<file path="src/rtl/color_convert_sched_pkg.sv">
// -----------------------------------------------------------------------------
// color_convert_sched_pkg
// Shared types and constants for the float-to-RGB color conversion path:
// pixel identifiers, float colors from pixel storage, packed 16-bit results
// and the entries written to the pixel buffer.
// -----------------------------------------------------------------------------
package color_convert_sched_pkg;

  // Cycles from the blue-channel strobe to the packed result on pl_color.
  localparam int CC_PL_DEPTH = 13;

  typedef logic [15:0] pixelID_t;

  // IEEE-754 single-precision bit patterns, one per channel.
  typedef struct packed {
    logic [31:0] r;
    logic [31:0] g;
    logic [31:0] b;
  } float_color_t;

  // 5-6-5 packed RGB produced by the datapath.
  typedef logic [15:0] color16_t;

  typedef struct packed {
    pixelID_t     pixelID;
    float_color_t color;
  } pixstore_to_cc_t;

  typedef struct packed {
    pixelID_t pixelID;
    color16_t color16;
  } pixel_buffer_entry_t;

endpackage

</file>
<file path="src/rtl/color_convert_sched_fifo.sv">
// -----------------------------------------------------------------------------
// color_convert_sched_fifo
// Synchronous single-clock FIFO used as the output buffer toward the pixel
// buffer. Head data is presented whenever rd_valid_o is high and stays stable
// until it is popped (rd_en_i while rd_valid_o).
//
// Ports:
//   clk, rst    clock, synchronous active-high reset (empties the FIFO)
//   wr_en_i     push wr_data_i this cycle (caller guarantees not full)
//   wr_data_i   entry to push
//   rd_en_i     consumer ready; pops the head when rd_valid_o is high
//   rd_valid_o  head entry valid (registered)
//   rd_data_o   head entry
// -----------------------------------------------------------------------------
module color_convert_sched_fifo #(
  parameter int WIDTH = 32,
  parameter int DEPTH = 16
) (
  input  logic             clk,
  input  logic             rst,
  input  logic             wr_en_i,
  input  logic [WIDTH-1:0] wr_data_i,
  input  logic             rd_en_i,
  output logic             rd_valid_o,
  output logic [WIDTH-1:0] rd_data_o
);

  localparam int AW = (DEPTH > 1) ? $clog2(DEPTH) : 1;
  localparam int CW = $clog2(DEPTH + 1);

  logic [WIDTH-1:0] mem_q [DEPTH];
  logic [AW-1:0]    wr_ptr_q;
  logic [AW-1:0]    rd_ptr_q;
  logic [CW-1:0]    count_q;
  logic [CW-1:0]    count_d;
  logic             not_empty_q;
  logic             push;
  logic             pop;
  logic             full;

  assign push = wr_en_i;
  assign pop  = rd_en_i && not_empty_q;
  assign full = (count_q == CW'(DEPTH));

  // NOTE: every always_comb output gets a default first so no path can
  // leave it unassigned and infer a latch.
  always_comb begin
    count_d = count_q;
    if (push && !pop) begin
      count_d = count_q + 1'b1;
    end else if (!push && pop) begin
      count_d = count_q - 1'b1;
    end
  end

  // NOTE: state registers use non-blocking assignments so all flops update
  // together from pre-edge values, independent of block ordering.
  always_ff @(posedge clk) begin
    if (rst) begin
      wr_ptr_q    <= '0;
      rd_ptr_q    <= '0;
      count_q     <= '0;
      not_empty_q <= 1'b0;
    end else begin
      count_q     <= count_d;
      not_empty_q <= (count_d != '0);
      if (push) begin
        wr_ptr_q <= (wr_ptr_q == AW'(DEPTH - 1)) ? '0 : wr_ptr_q + 1'b1;
      end
      if (pop) begin
        rd_ptr_q <= (rd_ptr_q == AW'(DEPTH - 1)) ? '0 : rd_ptr_q + 1'b1;
      end
    end
  end

  // NOTE: storage is deliberately not reset; pointers and count define which
  // slots are meaningful, and leaving the array unreset keeps it a plain RAM.
  always_ff @(posedge clk) begin
    if (push) begin
      mem_q[wr_ptr_q] <= wr_data_i;
    end
  end

  assign rd_valid_o = not_empty_q;
  assign rd_data_o  = mem_q[rd_ptr_q];

  // The producer reserves space before issuing work, so a push into a full
  // buffer means the credit accounting is broken.
  a_no_overflow: assert property (@(posedge clk) disable iff (rst) !(push && full));

endmodule

</file>
<file path="src/rtl/color_convert_sched.sv">
// -----------------------------------------------------------------------------
// color_convert_sched
// Sequencer and flow controller for the shared float-to-RGB conversion
// datapath. Accepts one pixel at a time, steps the red/green/blue strobes
// through the single datapath, carries each pixel ID alongside the datapath
// latency, and buffers {pixelID, color16} results in a credit-managed FIFO so
// nothing is dropped while the pixel buffer stalls.
//
// Ports:
//   clk, rst     clock, synchronous active-high reset
//   us_valid     pixel-store entry valid
//   us_data      pixelID and float color
//   us_stall     upstream stall (combinational, only while us_valid)
//   pl_color_fp  float color held for the datapath
//   v0, v1, v2   red, green, blue channel strobes
//   pl_color     packed result from the datapath
//   ds_valid     pixel-buffer entry valid
//   ds_data      {pixelID, color16}
//   ds_stall     pixel-buffer stall
// -----------------------------------------------------------------------------
module color_convert_sched
  import color_convert_sched_pkg::*;
#(
  parameter int PL_DEPTH   = CC_PL_DEPTH,
  // Must be at least PL_DEPTH/3 + 2 to sustain one pixel per three cycles.
  parameter int FIFO_DEPTH = 16
) (
  input  logic                clk,
  input  logic                rst,
  input  logic                us_valid,
  input  pixstore_to_cc_t     us_data,
  output logic                us_stall,
  output float_color_t        pl_color_fp,
  output logic                v0,
  output logic                v1,
  output logic                v2,
  input  color16_t            pl_color,
  output logic                ds_valid,
  output pixel_buffer_entry_t ds_data,
  input  logic                ds_stall
);

  localparam int CW = $clog2(FIFO_DEPTH + 1);

  localparam logic [1:0] S_IDLE = 2'd0;
  localparam logic [1:0] S_RED  = 2'd1;
  localparam logic [1:0] S_GRN  = 2'd2;
  localparam logic [1:0] S_BLU  = 2'd3;

  logic [1:0]          state_q;
  logic [1:0]          state_d;
  logic [CW-1:0]       credit_q;
  logic [CW-1:0]       credit_d;
  logic                accept;
  logic                pop;
  float_color_t        color_q;
  pixelID_t            id_q;
  logic                v0_q;
  logic                v1_q;
  logic                v2_q;
  logic [PL_DEPTH-1:0] tag_vld_q;
  pixelID_t            tag_id_q [PL_DEPTH];
  logic                fifo_wr;
  pixel_buffer_entry_t fifo_wr_data;

  // A new pixel may start when the datapath is free (IDLE) or finishing its
  // last channel (BLU), and only if an output slot can be reserved for it.
  assign accept   = us_valid && ((state_q == S_IDLE) || (state_q == S_BLU)) &&
                    (credit_q != '0);
  assign us_stall = us_valid && !accept;
  assign pop      = ds_valid && !ds_stall;

  always_comb begin
    state_d = state_q;
    case (state_q)
      S_RED:   state_d = S_GRN;
      S_GRN:   state_d = S_BLU;
      default: state_d = accept ? S_RED : S_IDLE;
    endcase
  end

  // Credit = FIFO slots neither occupied nor reserved by in-flight pixels.
  always_comb begin
    credit_d = credit_q;
    case ({accept, pop})
      2'b10:   credit_d = credit_q - 1'b1;
      2'b01:   credit_d = credit_q + 1'b1;
      default: credit_d = credit_q;
    endcase
  end

  // Strobes are decoded from the next state so they leave a flop directly.
  always_ff @(posedge clk) begin
    if (rst) begin
      state_q  <= S_IDLE;
      credit_q <= CW'(FIFO_DEPTH);
      v0_q     <= 1'b0;
      v1_q     <= 1'b0;
      v2_q     <= 1'b0;
    end else begin
      state_q  <= state_d;
      credit_q <= credit_d;
      v0_q     <= (state_d == S_RED);
      v1_q     <= (state_d == S_GRN);
      v2_q     <= (state_d == S_BLU);
    end
  end

  // Color and ID are captured on accept and held through all three channels;
  // an accept in the BLU cycle updates them only after that cycle completes.
  always_ff @(posedge clk) begin
    if (rst) begin
      color_q <= '0;
      id_q    <= '0;
    end else if (accept) begin
      color_q <= us_data.color;
      id_q    <= us_data.pixelID;
    end
  end

  // Tag line: tracks which datapath result belongs to which pixel. It never
  // stalls because the datapath never stalls; only valid bits need clearing
  // so stale datapath results are ignored after reset.
  always_ff @(posedge clk) begin
    if (rst) begin
      tag_vld_q <= '0;
    end else begin
      tag_vld_q <= {tag_vld_q[PL_DEPTH-2:0], (state_q == S_BLU)};
    end
  end

  always_ff @(posedge clk) begin
    tag_id_q[0] <= id_q;
    for (int i = 1; i < PL_DEPTH; i++) begin
      tag_id_q[i] <= tag_id_q[i-1];
    end
  end

  assign fifo_wr              = tag_vld_q[PL_DEPTH-1];
  assign fifo_wr_data.pixelID = tag_id_q[PL_DEPTH-1];
  assign fifo_wr_data.color16 = pl_color;

  color_convert_sched_fifo #(
    .WIDTH ($bits(pixel_buffer_entry_t)),
    .DEPTH (FIFO_DEPTH)
  ) u_out_fifo (
    .clk        (clk),
    .rst        (rst),
    .wr_en_i    (fifo_wr),
    .wr_data_i  (fifo_wr_data),
    .rd_en_i    (!ds_stall),
    .rd_valid_o (ds_valid),
    .rd_data_o  (ds_data)
  );

  assign pl_color_fp = color_q;
  assign v0          = v0_q;
  assign v1          = v1_q;
  assign v2          = v2_q;

  a_credit_range: assert property (@(posedge clk) disable iff (rst)
                                   credit_q <= CW'(FIFO_DEPTH));

endmodule

</file>
<file path="config.mk">
export PLATFORM = ihp-sg13g2
export DESIGN_NAME = color_convert_sched
export DESIGN_NICKNAME = d
export VERILOG_FILES = /design/src/rtl/color_convert_sched_pkg.sv /design/src/rtl/color_convert_sched_fifo.sv /design/src/rtl/color_convert_sched.sv
export SDC_FILE = /design/constraint.sdc
export NUM_CORES = 1
export LEC_CHECK = 0
export BUFFER_PORTS_ARGS = -buffer_cell sg13g2_buf_2
export CAP_MARGIN = 20
export CORE_MARGIN = 20
export CORE_UTILIZATION = 52
export DETAILED_ROUTE_END_ITERATION = 8
export GPL_ROUTABILITY_DRIVEN = 0
export PLACE_DENSITY = 0.74
export REMOVE_ABC_BUFFERS = 1
export SYNTH_ARGS = -nofsm -noshare
export SYNTH_HDL_FRONTEND = slang
export SYNTH_SLANG_ARGS = --single-unit
</file>
<file path="constraint.sdc">
create_clock -name clk -period 1.7 [get_ports clk]
set_input_delay 0.17 -clock clk [delete_from_list [all_inputs] [get_ports clk]]
set_output_delay 0.17 -clock clk [all_outputs]
set_load 0.02 [all_outputs]
</file>
==> run metrics <==
crit-path cells=buf_8 -> buf_16 -> buf_2 -> mux4_1 -> mux4_1 -> buf_8; CP required=1.53 ns; count leader, synth=dfrbpq_1; Internal=about 42 mW; Post-Synthesis Cells=between 2000 and 2500; maximum root-to-sink buffer count=3; H-tree levels=4; Placement Cell Area=~0.074 mm2; unrepaired setup endpoints after global routing=yes; hold wc startpoint=pl_color[12]; post-layout minimum cycle time=approximately 1.6 ns; Metal3 wire len=50700 um; setup TNS=0 ns; Reg power frac=0.601; max-fanout violation count=1; CTS root buf=buf_16; grt total ovfl=0; port buffer count=roughly 260; Area Overhead vs Synth=26.3%; Hold Path Stages=2; Worst Hold End=u_out_fifo.mem_q[11][12]; Metal2 Wirelength=63800 um; Leak=between 3000 and 4000 nW; reg2reg end=pl_color_fp[75]; status=finished with violations; area share of the largest cell type after synthesis=0.655; CTS tree=built; Worst IR Drop VDD=13.9 mV; critical path peak fanout=7; Core ar.=0.124 mm2; slowest stage cell, crit path=mux4_1; yosys warns=2; Clock Latency Late Sink=0.35 ns; DR pass1 iterations=4; Final Setup Violations=0; Routed wire per std cell=31.4 um; vias per cell=5.61; clk sinks=873; std cell rows=93; Slew Viols, Final=0; worst setup margin=0.0906 ns; initial antenna violation count=0; r2r startpoint=credit_q[2]; Setup crit start kind=flop; clock share of power=0.335; Sw Ratio=0.159; Slew @ Worst Pin=between 0.3 and 0.4 ns; MaxCap Viol Count=0; Crit. End Element=output port; Mean Syn Cell Area=29.0 um2; synth top area cells=dfrbpq_1 66%, mux2_1 15%, mux4_1 9.3%, nand2b_1 1.6%, a21oi_1 1.6%; placed wire-length estimate=just over 80000 um; Final Net Count=3852; TAP cells=0; max frequency=621 MHz; final instance area=0.0824 mm2; WHS=0.0566 ns; DR DRC count=0; total CTS buffers=around 130; first-pass GRT wire length=176000 um; Hold Path Class=input port to flop; flops & latches, synth=873; R2R cell count=8; Die ar.=0.155 mm2; io pins=265; Mapped Area=0.0652 mm2; dominant synthesized flop cell=dfrbpq_1; Tot Pwr=50.4 mW; Clock transition at path regs=0.02 ns; Yosys top cell by area=dfrbpq_1; critical path type=flop to output port; share of cells above drive strength 1=0.139; Arrival @ worst endpoint=1.44 ns; GR Util All Layers=0.0966; Final ANT Viol Nets=0; P_sw=around 8 mW; Die Y=394 um; initial core utilization=0.525; Hold Fails Final Rpt=0; die width=394 um; CP peak stage delay=0.27 ns; Seq/Total Area, Yosys=0.655; Comb pwr share=0.064; Slew Limit Headroom=0.858; vias in the first global route=23100; Worst Skew=approximately 0.0076 ns; Metal4 routed WL=approximately 2300 um; violated checks=max-fanout violations; Vias=20900; Cell variety after synth=36; Place WS=0.181 ns; drt initial violations=923; ANT cells=0; WL final=117000 um; Synth top cells by count=873 x dfrbpq_1, 523 x mux2_1, 160 x mux4_1; setup slack, reg-to-reg=0.16 ns; power per cell area=612 mW/mm2; largest net degree at the start of global routing=17; Tcrit/Tclk final=0.947
-- kinds of logic (layout without fill, tap and decap cells) --
logic type	count (synthesis)	in the layout	share of synthesized area
and+or+nand+nor	328	328	0.0427
AOI/OAI and AO/OA	118	118	0.0166
muxes	683	683	0.239
other	1	873	0.000111
buffers and inverters	234	835	0.0436
DFF	873	873	0.655
xor gates and xnor gates	12	12	0.00267
-- placed cells by master, fill, tap and decap left out, types with 2 or more instances in the layout --
cell type / count
buf_16: 133
dfrbpq_2: 3
and2_1: 4
tiehi: 873
nand3_1: 6
xor2_1: 5
dfrbpq_1: 870
buf_4: 21
nor2b_1: 21
nand3b_1: 2
inv_1: 6
and3_1: 2
nor2_1: 31
nand2_1: 119
mux2_1: 523
nor3_1: 6
a21oi_1: 114
or3_1: 3
buf_1: 197
nand4_1: 5
mux4_1: 160
nand2b_1: 117
dlygate4sd3_1: 123
buf_2: 312
buf_8: 43
nor4_2: 2
xnor2_1: 7
or2_1: 4
-- per-stage QoR --
step	util	std cells
floorplan	-	2892
global placement	0.594	3463
detailed placement	0.594	3463
CTS	0.660	3717
global route	0.663	3722
finish	0.663	3722
-- worst max-delay path, delay by kind of cell (launching register included) --
family	cells	cell delay [ns]
buffers and inverters	4	0.39
multiplexers	2	0.50
flip-flops	1	0.20
-- what timing repair did --
action,CTS,global route
pin swaps,1,2
hold buffers,123,0
resized for setup,40,39
endpoints found under the setup margin,32,29
cloned,0,0
hold endpoints to repair,135,0
setup buffers,0,5
-- state kept, by name, indices dropped and copies added, names as in the netlist, 2 cells and up, named ones only --
name / count
u_out_fifo.mem_q: 512
tag_id_q: 208
pl_color_fp: 96
id_q: 16
tag_vld_q: 13
credit_q: 5
u_out_fifo.count_q: 5
u_out_fifo.rd_ptr_q: 4
u_out_fifo.wr_ptr_q: 4
state_q: 2
-- per-layer routing --
| layer | vias up | share of wire | global-route usage |
|---|---|---|---|
| Metal4 | 2 | 0.020 | 0.000809 |
| Metal1 | 10900 | - | - |
| Metal2 | 9622 | 0.55 | 0.239 |
| Metal5 | - | 0.00010 | 0 |
| Metal3 | 345 | 0.43 | 0.154 |
-- power groups by stage --
stage | logic [mW] | registers (mW) | clock network (mW)
2_1_floorplan | 2.14 | 29.8 | 0
3_3_place_gp | 2.76 | 30.5 | 0
3_5_place_dp | 2.85 | 30.5 | 0
4_1_cts | 3.05 | 30.3 | 17.0
5_1_grt | 3.51 | 30.4 | 17.8
6_report | 3.25 | 30.3 | 16.9
-- final cells by class --
cell class | instances | area (um2)
Sequential cell | 873 | 42800
Fill cell | 5133 | 42000
Multi-Input combinational cell | 1141 | 19600
Timing Repair Buffer | 699 | 7720
Tie cell | 873 | 6340
Clock buffer | 130 | 5900
Inverter | 5 | 27.2
Clock inverter | 1 | 5.44
-- worst max path at each step --
stage,from,end,slack (ns)
6_report,flop,ds_data[22],0.09
5_1_grt,flop,ds_data[22],-0.03
4_1_cts,flop,ds_data[17],-0.005
3_5_place_dp,flop,ds_data[1],0.18
3_3_place_gp,flop,ds_data[1],0.19
2_1_floorplan,credit_q[0],us_stall,-5.39
Note: power is estimated with default switching activity, not from simulation.
